### config.mk
export PLATFORM = ihp-sg13g2
export DESIGN_NAME = cache_refill_ctrl
export DESIGN_NICKNAME = d
export VERILOG_FILES = /design/src/rtl/cache_ctrl_pkg.sv /design/src/rtl/cache_ctrl_stats.sv /design/src/rtl/cache_refill_ctrl.sv
export SDC_FILE = /design/constraint.sdc
export NUM_CORES = 1
export LEC_CHECK = 0
export ABC_AREA = 0
export BUFFER_PORTS_ARGS = -buffer_cell sg13g2_buf_4
export CAP_MARGIN = 20
export CORE_MARGIN = 20
export CORE_UTILIZATION = 41
export CTS_CLUSTER_DIAMETER = 150
export DETAILED_ROUTE_END_ITERATION = 16
export PLACE_DENSITY = 0.78
export SLEW_MARGIN = 20
export SYNTH_ARGS = -nofsm -noshare
export SYNTH_HDL_FRONTEND = slang
export SYNTH_SLANG_ARGS = --single-unit
### constraint.sdc
create_clock -name clk -period 1.7 [get_ports clk]
set_input_delay 0.34 -clock clk [delete_from_list [all_inputs] [get_ports clk]]
set_output_delay 0.34 -clock clk [all_outputs]
set_load 0.01 [all_outputs]
### src/rtl/cache_ctrl_pkg.sv
// Shared state encoding and default widths for the cache refill controller.
package cache_ctrl_pkg;

    localparam int unsigned ADDR_WIDTH_DEF  = 16;
    localparam int unsigned DATA_WIDTH_DEF  = 32;
    localparam int unsigned STATS_WIDTH_DEF = 16;

    typedef enum logic [2:0] {
        IDLE,
        LOOKUP,
        MEM_RD,
        FILL,
        MEM_WR,
        RESP
    } ctrl_state_t;

endpackage

### src/rtl/cache_ctrl_stats.sv
// Saturating read hit/miss counters; only built when CACHE_CTRL_STATS_EN is defined.
`ifdef CACHE_CTRL_STATS_EN
module cache_ctrl_stats #(
    parameter int unsigned STATS_WIDTH = 16
) (
    input  logic                   clk,
    input  logic                   rst_n,
    input  logic                   hit_inc,
    input  logic                   miss_inc,
    output logic [STATS_WIDTH-1:0] hit_count,
    output logic [STATS_WIDTH-1:0] miss_count
);

    // Counters stick at all-ones instead of wrapping.
    always_ff @(posedge clk) begin
        if (!rst_n) begin
            hit_count  <= '0;
            miss_count <= '0;
        end else begin
            if (hit_inc && (hit_count != '1)) begin
                hit_count <= hit_count + STATS_WIDTH'(1);
            end
            if (miss_inc && (miss_count != '1)) begin
                miss_count <= miss_count + STATS_WIDTH'(1);
            end
        end
    end

endmodule
`endif

### src/rtl/cache_refill_ctrl.sv
// Write-through / write-allocate refill controller for a direct-mapped single-word-line cache.
// Optional read hit/miss statistics enabled by defining CACHE_CTRL_STATS_EN.
module cache_refill_ctrl
    import cache_ctrl_pkg::*;
#(
    parameter int unsigned ADDR_WIDTH = ADDR_WIDTH_DEF,
    parameter int unsigned DATA_WIDTH = DATA_WIDTH_DEF
`ifdef CACHE_CTRL_STATS_EN
    ,
    parameter int unsigned STATS_WIDTH = STATS_WIDTH_DEF
`endif
) (
    input  logic                  clk,
    input  logic                  rst_n,
    input  logic                  cpu_req_valid,
    output logic                  cpu_req_ready,
    input  logic                  cpu_req_we,
    input  logic [ADDR_WIDTH-1:0] cpu_req_addr,
    input  logic [DATA_WIDTH-1:0] cpu_req_wdata,
    output logic                  cpu_resp_valid,
    output logic [DATA_WIDTH-1:0] cpu_resp_rdata,
    output logic [ADDR_WIDTH-1:0] cache_addr,
    output logic [DATA_WIDTH-1:0] cache_wdata,
    output logic                  cache_write,
    input  logic [DATA_WIDTH-1:0] cache_rdata,
    input  logic                  cache_hit,
    output logic                  mem_req,
    output logic                  mem_we,
    output logic [ADDR_WIDTH-1:0] mem_addr,
    output logic [DATA_WIDTH-1:0] mem_wdata,
    input  logic                  mem_ack,
    input  logic [DATA_WIDTH-1:0] mem_rdata
`ifdef CACHE_CTRL_STATS_EN
    ,
    output logic [STATS_WIDTH-1:0] hit_count,
    output logic [STATS_WIDTH-1:0] miss_count
`endif
);

    ctrl_state_t           state;
    ctrl_state_t           state_nxt;
    logic                  we_q;
    logic [ADDR_WIDTH-1:0] addr_q;
    logic [DATA_WIDTH-1:0] wdata_q;
    logic [DATA_WIDTH-1:0] rdata_q;
    logic                  rdata_ld;
    logic [DATA_WIDTH-1:0] rdata_nxt;
    logic                  accept;

    assign accept     = cpu_req_valid && cpu_req_ready;
    assign cache_addr = addr_q;
    assign mem_addr   = addr_q;
    assign mem_wdata  = wdata_q;

    // State and request/response registers.
    always_ff @(posedge clk) begin
        if (!rst_n) begin
            state   <= IDLE;
            we_q    <= 1'b0;
            addr_q  <= '0;
            wdata_q <= '0;
            rdata_q <= '0;
        end else begin
            state <= state_nxt;
            if (accept) begin
                we_q    <= cpu_req_we;
                addr_q  <= cpu_req_addr;
                wdata_q <= cpu_req_wdata;
            end
            if (rdata_ld) begin
                rdata_q <= rdata_nxt;
            end
        end
    end

    // Next state and state-decoded outputs; mem_ack only matters in the memory states.
    always_comb begin
        state_nxt      = state;
        cpu_req_ready  = 1'b0;
        cpu_resp_valid = 1'b0;
        cpu_resp_rdata = '0;
        cache_write    = 1'b0;
        cache_wdata    = '0;
        mem_req        = 1'b0;
        mem_we         = 1'b0;
        rdata_ld       = 1'b0;
        rdata_nxt      = '0;
        unique case (state)
            IDLE: begin
                cpu_req_ready = 1'b1;
                if (cpu_req_valid) begin
                    state_nxt = LOOKUP;
                end
            end
            LOOKUP: begin
                if (we_q) begin
                    cache_write = 1'b1;
                    cache_wdata = wdata_q;
                    state_nxt   = MEM_WR;
                end else if (cache_hit) begin
                    rdata_ld  = 1'b1;
                    rdata_nxt = cache_rdata;
                    state_nxt = RESP;
                end else begin
                    state_nxt = MEM_RD;
                end
            end
            MEM_RD: begin
                mem_req = 1'b1;
                if (mem_ack) begin
                    rdata_ld  = 1'b1;
                    rdata_nxt = mem_rdata;
                    state_nxt = FILL;
                end
            end
            FILL: begin
                cache_write = 1'b1;
                cache_wdata = rdata_q;
                state_nxt   = RESP;
            end
            MEM_WR: begin
                mem_req = 1'b1;
                mem_we  = 1'b1;
                if (mem_ack) begin
                    rdata_ld  = 1'b1;
                    rdata_nxt = '0;
                    state_nxt = RESP;
                end
            end
            RESP: begin
                cpu_resp_valid = 1'b1;
                cpu_resp_rdata = rdata_q;
                state_nxt      = IDLE;
            end
            default: state_nxt = IDLE;
        endcase
    end

`ifdef CACHE_CTRL_STATS_EN
    logic lookup_rd;
    assign lookup_rd = (state == LOOKUP) && !we_q;

    cache_ctrl_stats #(
        .STATS_WIDTH(STATS_WIDTH)
    ) u_stats (
        .clk       (clk),
        .rst_n     (rst_n),
        .hit_inc   (lookup_rd && cache_hit),
        .miss_inc  (lookup_rd && !cache_hit),
        .hit_count (hit_count),
        .miss_count(miss_count)
    );
`endif

endmodule

Yosys cells after proc, flatten, opt, wreduce, memory -nomap -nowiden
Index checks and enable logic that the tools add are counted.

Register bits: 84. Output and inout bits: 133. Logic and storage cells: 40. Input port bits: 118.

Reductions and logical operators: 4. Equality and inequality tests: 8. Multiplexer cells: 23.

Operators with widths (number): 32-bit 2-to-1 mux (5); 32-bit case mux with 2 select lines (2); 3-bit 2-to-1 mux (5); 3-bit case mux with 5 select lines (1); 1-bit 2-to-1 mux (8); 3-bit by 2-bit equality test with 1-bit output (second input constant) (2); 3-bit equality test (second input constant) (2); 2-bit inequality test (second input constant) (3); 1-bit case mux with 2 select lines (2); 3-bit by 1-bit equality test with 1-bit output (second input constant) (1); 3-bit zero test (1); 3-bit AND reduction (1); 2-bit OR reduction (1); 1-bit logical AND (1).

Longest topological paths before layout
Gate-level depths: netlist of run 1.

Depth after elaboration: 3. Depth in mapped cells: 8. Depth with buffers taken out: 4.

Worst setup path before layout of run 1
OpenSTA, ideal clock, no wires.

Path type: flip-flop to output port. Start point: register state[1]. End point: output cache_wdata[10]. Cell stages (with the launch flop): 7. Path buffers: 2. Setup slack: 511 ps. Arrival: 849 ps. Data required time: 1360 ps. Cells stage by stage: dfrbpq_1 > buf_16 > nand2b_2 > nor3_2 > buf_8 > a22oi_1 > inv_1.

Word-level cells in the longest chain between the ends: 2. Elaborated cells on any way between the ends: 3. Those cells by class: eq/ne: 2; mux: 1.

Ends and longest elaborated chain: start: declaration (line cache_refill_ctrl.sv:40) `ctrl_state_t state;`; start signal: assignment (line cache_refill_ctrl.sv:64) `state <= state_nxt;`; 3-bit by 2-bit equality test with 1-bit output / 3-bit by 1-bit equality test with 1-bit output (equally long branches) (line cache_refill_ctrl.sv:88) `unique case (state)`; 32-bit case mux with 2 select lines (*) (line cache_refill_ctrl.sv:88); end: declaration (line cache_refill_ctrl.sv:23) `output logic [DATA_WIDTH-1:0] cache_wdata,`.

Mark *: on every way between the ends. The rest lies on a longest branch, timed or not.

Worst setup path after layout of run 1
Start point: register state[1]. End point: output cache_wdata[19].

Same word-level chain as after synthesis.

==> flow_summary.yaml, run 1 <==
status:
  status: "finished with violations"
  violations: "max-fanout violations"
hold_path:
  whs_path_depth: 2
  hold_class: "in2reg"
  hold_path.startpoint: "rst_n"
  min_to: "state[0]"
timing:
  fin_crit_ps: 1641
  finalSetupViolCount: 0
  slew_headroom_pct: 89.37
  finalMaxSlewViolations: 0
  timing.fmax_ghz: 0.6095
  fin_crit_sh_pct: 96.51
  hold_violations: 0
  drv_fanout: 1
  worstMarginPinSlew_ps: 266.6
  skew_ps: 3.858
  setup_tns_ps: 0
drt:
  route.final.wire_length_um: 26430
  drtAntennaViolNets: 0
  vias: 5027
  drt-vias-per-instance: 5.604
  routedWlPerCell_um: 29.46
  drtPass1Iterations: 4
  drtIter0Drc: 296
  drc: 0
cts:
  clock_path_buffers: 2
  cts_hold_buffers: 0
  path_clk_slew_ps: 30
  cts_tree: "built"
  cts_inserted_buffers: 17
  clkSinkCount: 84
  insertion_delay_ps: 290
  root_buffer: "buf_8"
  htreeDepth: 4
floorplan:
  rows: 36
  io_pins: 251
  die_x_um: 182.3
  die_y_um: 182.3
  core_area_mm2: 0.01933
  nWellTaps: 0
  dieArea_mm2: 0.03324
  initial_core_util_pct: 42.95
global_route:
  grt_first_pass_wirelength_um: 39070
  use_metal2_pct: 27.12
  antenna_found_initial: 0
  overflow: 0
  global_route.usage.metal3_pct: 16.20
  grtUsagemetal4_pct: 0.08083
  grt_max_degree: 17
  busiest_layer: "Metal2"
  grt_pass1_vias: 5095
  grtUsageTotal_pct: 10.53
worst_setup_path:
  critPathLaunchType: "flip-flop"
  crit_top_cell: "buf_4"
  reg2reg_slack_ps: 300
  required_ps: 1360
  crit_fanout: 8
  reg2reg_depth: 6
  critPathArrivalTime_ps: 1300
  critical_path.max_stage_delay_ps: 210
  path_class: "reg2out"
  path_cells: "nand2b_2, nor3_2, buf_8, buf_4, a22oi_1, inv_1, buf_4"
  crit_path_end_kind: "primary output"
  path_buf_inv: 4
  r2r_start: "state[2]"
  r2r-end: "rdata_q[14]"
  slowest_stage: "dfrbpq_2"
  path_delay_family: "buffers and inverters"
synth:
  avgSynthCellArea_um2: 15.73
  synth_area_leaders: "dfrbpq_1 50%, a21oi_1 9.2%, nand3_1 8.9%"
  synth_compound_area_share_pct: 17.91
  yosysTopAreaCell: "dfrbpq_1"
  netlist.area_leader.share_pct: 49.57
  synthSimpleGateAreaFrac_pct: 19.93
  synthXorXnorAreaFrac_pct: 0
  synth.area.mux_share_pct: 0.2185
  synth_comb_area_leader: "simple AND/OR/NAND/NOR gates"
  synth_area_mm2: 0.008305
  ys_ff_latch: 84
  yosys_warnings: 1
  syn_inst: 528
  synth_cell_types: 26
  yosysSeqAreaShare_pct: 49.57
place:
  dpl_cell_area_mm2: 0.01226
  place_hpwl_um: 22320
  port_buffers: 250
  gp_congestion: 0.6198
run:
  drv_cap: 0
final_layout:
  layout-drive-gt1-share_pct: 33.22
  final_common_cell: "buf_4"
  area_delta_synth_final_pct: 58.62
  regArea_mm2: 0.004119
  fin_nets: 1005
  finalInstanceArea_mm2: 0.01317
  n_antenna_cell: 0
  final_cell_mix: "252 x buf_4, 84 x a21oi_1, 84 x tiehi"
  fillers: 951
  multi_input_area_mm2: 0.003163
pwr:
  power_density_mw_per_mm2: 456.0
  power_leakage_nw: 500.2
  vdd_drop_max_v: 0.01142
routing by layer:
metal   vias up  wire length (um)
Metal5        -                 0
Metal4        0               713
Metal3      126             11570
Metal2     2372             14150
Metal1     2529                 -
area by class of cell:
cell class | count | area share [%]
Tie cell | 84 | 4.628
Sequential cell | 84 | 31.27
Inverter | 35 | 1.460
Clock buffer | 17 | 5.689
Timing Repair Buffer | 325 | 32.45
Clock inverter | 12 | 0.4959
Multi-Input combinational cell | 340 | 24.01
worst max path at each step:
stage                              end      from  cells after the start
floorplan              cache_wdata[10]  state[1]                      6
global placement    cpu_resp_rdata[26]  state[0]                      6
detailed placement     cache_wdata[19]  state[0]                      7
CTS                     cache_wdata[6]  state[1]                      7
global route            cache_wdata[6]  state[1]                      7
finish                 cache_wdata[19]  state[1]                      7
metrics by stage:
step / setup WS [ps] / std cells / util (%) / hold WS, ps / power, mW
floorplan: 510.5 / 611 / - / 292.5 / 3.484
global placement: 342.2 / 861 / 63.39 / 302.5 / 3.899
global route: -4.787 / 897 / 68.13 / 181.8 / 6.209
CTS: 6.915 / 893 / 67.77 / 178.5 / 6.022
detailed placement: 246.3 / 861 / 63.39 / 311.2 / 3.930
finish: 59.39 / 897 / 68.13 / 200.0 / 6.007
logic make-up (layout without fill, tap and decap cells):
kind of cell	Yosys count	after routing
flip-flops	84	84
multiplexers	1	1
other	1	84
AO/OA/AOI/OAI	151	151
buffers and inverters	103	389
AND/OR/NAND/NOR	188	188
cells in the mapped netlist, drive strengths merged:
master  number
a21oi       84
dfrbpq      84
nand3       81
buf         68
a22oi       64
nand2       50
inv         35
and2        32
nor2         9
nor3         6
nand2b       4
or2          4
o21ai        2
a21o         1
and3         1
mux2         1
nand3b       1
tiehi        1
sequential cells by signal (all words and copies together) (netlist names):
register / cells
cache_addr: 16
mem_wdata: 32
rdata_q: 32
state: 3
we_q: 1
power breakdown:
| part | switching (mW) | total [mW] | internal [mW] |
|---|---|---|---|
| combinational | 0.456 | 0.904 | 0.448 |
| clock | 0.654 | 2.08 | 1.43 |
| sequential | 0.109 | 3.02 | 2.91 |
worst register-to-register path, stage by stage, from the launching register on:
cell      delay (ps)
dfrbpq_1         240
nand2b_2         130
buf_1            100
a21o_1           270
buf_1            220
nand3_1          150
a21oi_1          140
what timing repair did:
item / CTS / global route
pin swaps: 2 / 2
gates resized for setup: 5 / 8
endpoints found under the setup margin: 38 / 18
setup buffers: 3 / 4
Power figures use the tool's default switching activity.
==> run 2: changes to the inputs <==
==> constraint.sdc (replaced) <==
create_clock -name clk -period 1.8 [get_ports clk]
set_input_delay 0.36 -clock clk [delete_from_list [all_inputs] [get_ports clk]]
set_output_delay 0.36 -clock clk [all_outputs]
set_load 0.01 [all_outputs]
==> run 2 against run 1 <==
  * The run still ends with max-fanout violations unresolved
  * Clock skew decreased by 1.4 ps
  * Worst setup slack improved by 40 ps
  * Combinational power decreased by 7.5%
  * Register-to-register slack better by 80 ps
  * Total power decreased by 6.1%
  * Largest cell class unchanged
  * Largest power group unchanged
  * Highest routed layer unchanged
==> flow_summary.yaml, run 2 (synthesized netlist as in run 1, its figures left out) <==
drt:
  drtIter0Drc: 301
  route.final.wire_length_um: 25790
  drc: 0
  drtPass1Iterations: 4
  vias: 4811
  drtAntennaViolNets: 0
  routedWlPerCell_um: 28.94
  drt-vias-per-instance: 5.400
global_route:
  overflow: 0
  grt_max_degree: 17
  antenna_found_initial: 0
  grt_pass1_vias: 5075
  grtUsageTotal_pct: 10.24
  grt_first_pass_wirelength_um: 37950
worst_setup_path:
  crit_fanout: 8
  r2r_start: "state[2]"
  reg2reg_slack_ps: 380
  critPathLaunchType: "flip-flop"
  critPathArrivalTime_ps: 1340
  path_class: "reg2out"
  required_ps: 1440
  critPathLaunch: "state[1]"
  path_cells: "buf_2, nand2b_2, nor2_2, buf_2, buf_2, a22oi_1, inv_1, buf_4"
  crit_path_end_kind: "primary output"
  crit_top_cell: "buf_2"
  slowest_stage: "dfrbpq_1"
  critical_path.max_stage_delay_ps: 240
cts:
  cts_hold_buffers: 0
  clkSinkCount: 84
  clock_path_buffers: 2
  htreeDepth: 4
  cts_inserted_buffers: 17
  path_clk_slew_ps: 30
  cts_tree: "built"
  root_buffer: "buf_8"
  insertion_delay_ps: 290
timing:
  drv_fanout: 1
  slew_headroom_pct: 91.34
  hold_violations: 0
  rsz0062_at_grt: "false"
  setup_tns_ps: 0
  fin_crit_sh_pct: 94.49
  finalSetupViolCount: 0
  fin_crit_ps: 1701
  setup_ws_ps: 99.24
  finalMaxSlewViolations: 0
  timing.fmax_ghz: 0.5880
  worstMarginPinSlew_ps: 217.2
  skew_ps: 2.476
final_layout:
  n_antenna_cell: 0
  fillers: 956
  area_delta_synth_final_pct: 57.53
  final_common_cell: "buf_4"
  fin_nets: 999
  layout-drive-gt1-share_pct: 33.22
  layout.cells.non_filler: 891
  final_cell_mix: "252 x buf_4, 84 x a21oi_1, 84 x dfrbpq_1, 84 x tiehi, 81 x nand3_1"
floorplan:
  core_area_mm2: 0.01933
  initial_core_util_pct: 42.95
  die_x_um: 182.3
  dieArea_mm2: 0.03324
  die_y_um: 182.3
  rows: 36
  nWellTaps: 0
  io_pins: 251
pwr:
  power_density_mw_per_mm2: 431.3
  swShare_pct: 20.03
  power_leakage_nw: 505.2
  power_frac_seq_pct: 50.5
  vdd_drop_max_v: 0.005782
  p_comb_share_pct: 14.8
  clockPowerShare_pct: 34.7
  switchingPower_mw: 1.130
  p_int_mw: 4.511
status:
  violations: "max-fanout violations"
  status: "finished with violations"
hold_path:
  hold_class: "in2reg"
  hold_path.startpoint: "rst_n"
place:
  preCtsSetupSlack_ps: 225.9
  dp_cells: 858
  port_buffers: 250
  gp_congestion: 0.6125
  place_hpwl_um: 22060
run:
  drv_cap: 0
run 2: per-layer routing:
layer	vias to the layer above	GRT usage [%]	wire, um	part of all wire [%]
Metal1	2508	-	-	-
Metal2	2194	26.07	13820	54
Metal3	109	16.04	11450	44
Metal4	0	0	522	2.0
Metal5	-	0	0	0
run 2: layout make-up:
class	instances	area [um^2]	share of cell area [%]
clock buffers	17	749.3	5.728
flip-flops and latches	84	4115	31.46
multi-input cells	340	3163	24.17
repair buffers	319	4189	32.03
tie cells	84	609.6	4.660
inverters	35	190.5	1.456
clock inverters	12	65.32	0.4993
run 2: what timing repair did:
item	4_1_cts	5_1_grt
cloned	0	0
setup endpoints to repair	28	29
gates resized for setup	0	9
pin swaps	2	0
setup buffers	4	0
run 2: metrics by stage:
step	cell area (um^2)	hold WS [ps]	util, %	power (mW)
after floorplan	8907	292.5	-	3.291
after detailed placement	12220	308.2	63.19	3.702
after CTS	13070	217.3	67.58	5.666
after global routing	13080	213.0	67.66	5.837
final	13080	230.5	67.66	5.642
after global placement	12220	302.0	63.19	3.675
run 2: critical path: cells and delay by family, from the launching register on:
kind,cells,cell delay [ps]
flip-flops,1,240
buffers and inverters,5,510
AO/OA/AOI/OAI,1,100
AND/OR/NAND/NOR,2,190
run 2: worst paths after layout:
kind,cells after the start,end
worst max-delay path,8,cache_wdata[9]
worst min-delay path,2,state[0]
worst max register to register,7,mem_wdata[24]
worst min register to register,2,mem_wdata[2]
run 2: power groups by stage:
| stage | clock network, mW | logic, mW | registers, mW |
|---|---|---|---|
| detailed placement | 0 | 0.829 | 2.87 |
| global placement | 0 | 0.808 | 2.87 |
| CTS | 1.98 | 0.833 | 2.85 |
| floorplan | 0 | 0.444 | 2.85 |
| finish | 1.96 | 0.836 | 2.85 |
| global route | 2.06 | 0.913 | 2.86 |
==> run 3: changes to the inputs <==
--- a/config.mk
+++ b/config.mk
@@ -5,14 +5,15 @@
 export SDC_FILE = /design/constraint.sdc
 export NUM_CORES = 1
 export LEC_CHECK = 0
-export ABC_AREA = 0
+export ABC_AREA = 1
 export BUFFER_PORTS_ARGS = -buffer_cell sg13g2_buf_4
 export CAP_MARGIN = 20
 export CORE_MARGIN = 20
 export CORE_UTILIZATION = 41
 export CTS_CLUSTER_DIAMETER = 150
+export CTS_CLUSTER_SIZE = 6
 export DETAILED_ROUTE_END_ITERATION = 16
-export PLACE_DENSITY = 0.78
+export PLACE_DENSITY = 0.77
 export SLEW_MARGIN = 20
 export SYNTH_ARGS = -nofsm -noshare
 export SYNTH_HDL_FRONTEND = slang
==> run 3 against run 2 <==
  * Global-route usage shrank 0.49 points
  * The run still ends with max-fanout violations unresolved
  * Highest routed layer unchanged
  * Non-clock buffer count grew 13
  * Final area grew 6.6%
  * Critical endpoint is now cpu_resp_rdata[1]
  * Sequential power rose by 9.1%
  * Core utilization shrank 1.3 points
  * Total power up 15%
==> flow_summary.yaml, run 3 <==
synth:
  synth_area_leaders: "dfrbpq_1 46%, o21ai_1 12%, nor2_1 8.1%"
  yosysTopAreaCell: "dfrbpq_1"
  synth_cell_types: 20
  post-synth-top-count-cell: "inv_1"
  ys_ff_latch: 84
  synth_common_cells: "119 x inv_1, 114 x o21ai_1, 99 x nor2_1, 84 x dfrbpq_1, 69 x nand2_1"
  synth_area_mm2: 0.008858
  syn_inst: 687
  netlist.area_leader.share_pct: 46.46
  yosysSeqAreaShare_pct: 46.46
  avgSynthCellArea_um2: 12.89
  synth_ff_type: "dfrbpq_1"
  yosys_warnings: 1
run:
  drv_cap: 0
worst_setup_path:
  required_ps: 1440
  critPathArrivalTime_ps: 1360
  path_class: "reg2out"
  crit_fanout: 8
  crit_path_end_kind: "primary output"
  critPathLaunchType: "flip-flop"
global_route:
  grt_first_pass_wirelength_um: 37640
  grt_max_degree: 17
  overflow: 0
  grt_pass1_vias: 5436
  grtUsageTotal_pct: 9.745
  antenna_found_initial: 0
pwr:
  swShare_pct: 23.12
  power_frac_seq_pct: 47.9
  power_density_mw_per_mm2: 465.2
  power_mw: 6.490
  switchingPower_mw: 1.500
  p_int_mw: 4.989
  vdd_drop_max_v: 0.005671
  clockPowerShare_pct: 30.3
  power_leakage_nw: 550.1
  p_comb_share_pct: 21.8
drt:
  drtPass1Iterations: 4
  drt-vias-per-instance: 4.973
  drtAntennaViolNets: 0
  drc: 0
  vias: 5291
  drtIter0Drc: 373
  routedWlPerCell_um: 23.77
  route.final.wire_length_um: 25300
final_layout:
  final_common_cell: "buf_4"
  layout-drive-gt1-share_pct: 27.16
  fin_nets: 1172
  finalInstanceArea_mm2: 0.01395
  fillers: 1125
  area_delta_synth_final_pct: 57.50
  n_antenna_cell: 0
  final_cell_mix: "254 x buf_4, 130 x inv_1, 114 x o21ai_1"
status:
  violations: "max-fanout violations"
  status: "finished with violations"
timing:
  finalMaxSlewViolations: 0
  skew_ps: 2.933
  slew_headroom_pct: 84.75
  whs_ps: 251.0
  drv_fanout: 1
  timing.fmax_ghz: 0.5805
  fin_crit_ps: 1723
  finalSetupViolCount: 0
  fin_crit_sh_pct: 95.71
  worstMarginPinSlew_ps: 382.3
  hold_violations: 0
cts:
  path_clk_slew_ps: 30
  clkSinkCount: 84
  cts_hold_buffers: 0
  clock_path_buffers: 2
  cts_tree: "built"
  insertion_delay_ps: 290
  cts_inserted_buffers: 17
  htreeDepth: 4
  root_buffer: "buf_8"
floorplan:
  core_area_mm2: 0.02103
  initial_core_util_pct: 42.12
  rows: 38
  io_pins: 251
  dieArea_mm2: 0.03496
  nWellTaps: 0
  die_x_um: 187.0
  die_y_um: 187.0
place:
  gp_congestion: 0.5527
  place_hpwl_um: 21590
  dpl_cell_area_mm2: 0.01304
  port_buffers: 250
hold_path:
  hold_class: "in2reg"
[run 3: cell count changes in the layout (fill, tap and decap cells not counted), sizes merged, moves of 4 or more]
cell   before  now
and2       32    0
a21oi      84   53
inv        47  133
nor2        9  101
or2         4    0
buf       336  349
nand2      50   74
nand3      81   66
nor3        6    2
o21ai       2  114
a22oi      64    0
[run 3: path summary, 6_finish.rpt]
path                      start                 to  slack (ps)  cells past startpoint
setup / recovery       state[1]  cpu_resp_rdata[1]          80                      7
hold / removal            rst_n      mem_wdata[30]         250                      3
setup reg to reg       state[1]         rdata_q[6]         320                     12
hold reg to reg   cache_addr[5]      cache_addr[5]         300                      2
[run 3: layout make-up]
| class | instances | area [um^2] | area share [%] |
|---|---|---|---|
| inverter | 121 | 671.3 | 4.812 |
| sequential | 84 | 4115 | 29.50 |
| multi-input combinational | 414 | 3476 | 24.92 |
| timing repair buffer | 332 | 4264 | 30.56 |
| clock buffer | 17 | 749.3 | 5.371 |
| tie | 84 | 609.6 | 4.370 |
| clock inverter | 12 | 65.32 | 0.4682 |
[run 3: cell families after synthesis]
kind of cell / count (synthesis) / share of synthesized area, %
compound gates: 167 / 17.17
other cells: 1 / 0.08193
buf+inv: 188 / 14.30
simple gates: 247 / 22.00
flops: 84 / 46.46
[run 3: timing repair]
item | CTS | global route
gates resized for setup | 2 | 7
endpoints found under the hold margin | 0 | 0
pin swaps | 1 | 1
endpoints found under the setup margin | 21 | 52
setup buffers | 3 | 5
[run 3: metrics by stage]
step | setup slack [ps] | std cells | utilization, % | TNS (ps)
final | 77.28 | 1064 | 66.34 | 0
after global routing | -31.88 | 1064 | 66.34 | -168.3
after CTS | 1.631 | 1059 | 66.07 | 0
after detailed placement | 238.2 | 1027 | 62.03 | 0
after global placement | 254.8 | 1027 | 62.03 | 0
after floorplan | 637.0 | 770 | - | 0
[run 3: power by group through the flow]
stage	Clock, mW	Sequential, mW	Combinational (mW)
2_1_floorplan	0	3.13	0.745
3_3_place_gp	0	3.12	1.37
3_5_place_dp	0	3.13	1.40
4_1_cts	2.00	3.11	1.41
5_1_grt	2.08	3.14	1.59
6_report	1.96	3.11	1.41
[run 3: critical path: stages, from the launching register on]
cell and delay (ps):
dfrbpq_1 220, inv_4 50, nand2_2 70, nor2_1 210, inv_4 120, buf_1 160, nor2_1 120, buf_4 130
[run 3: layer usage]
metal   share of wire [%]  routed length (um)  vias to the layer above  GRT usage, %
Metal5                  0                   0                        -             0
Metal4                2.2                 559                        0             0
Metal3                 43               10780                       99         14.87
Metal2                 55               13950                     2317         25.26
Metal1                  -                   -                     2875             -
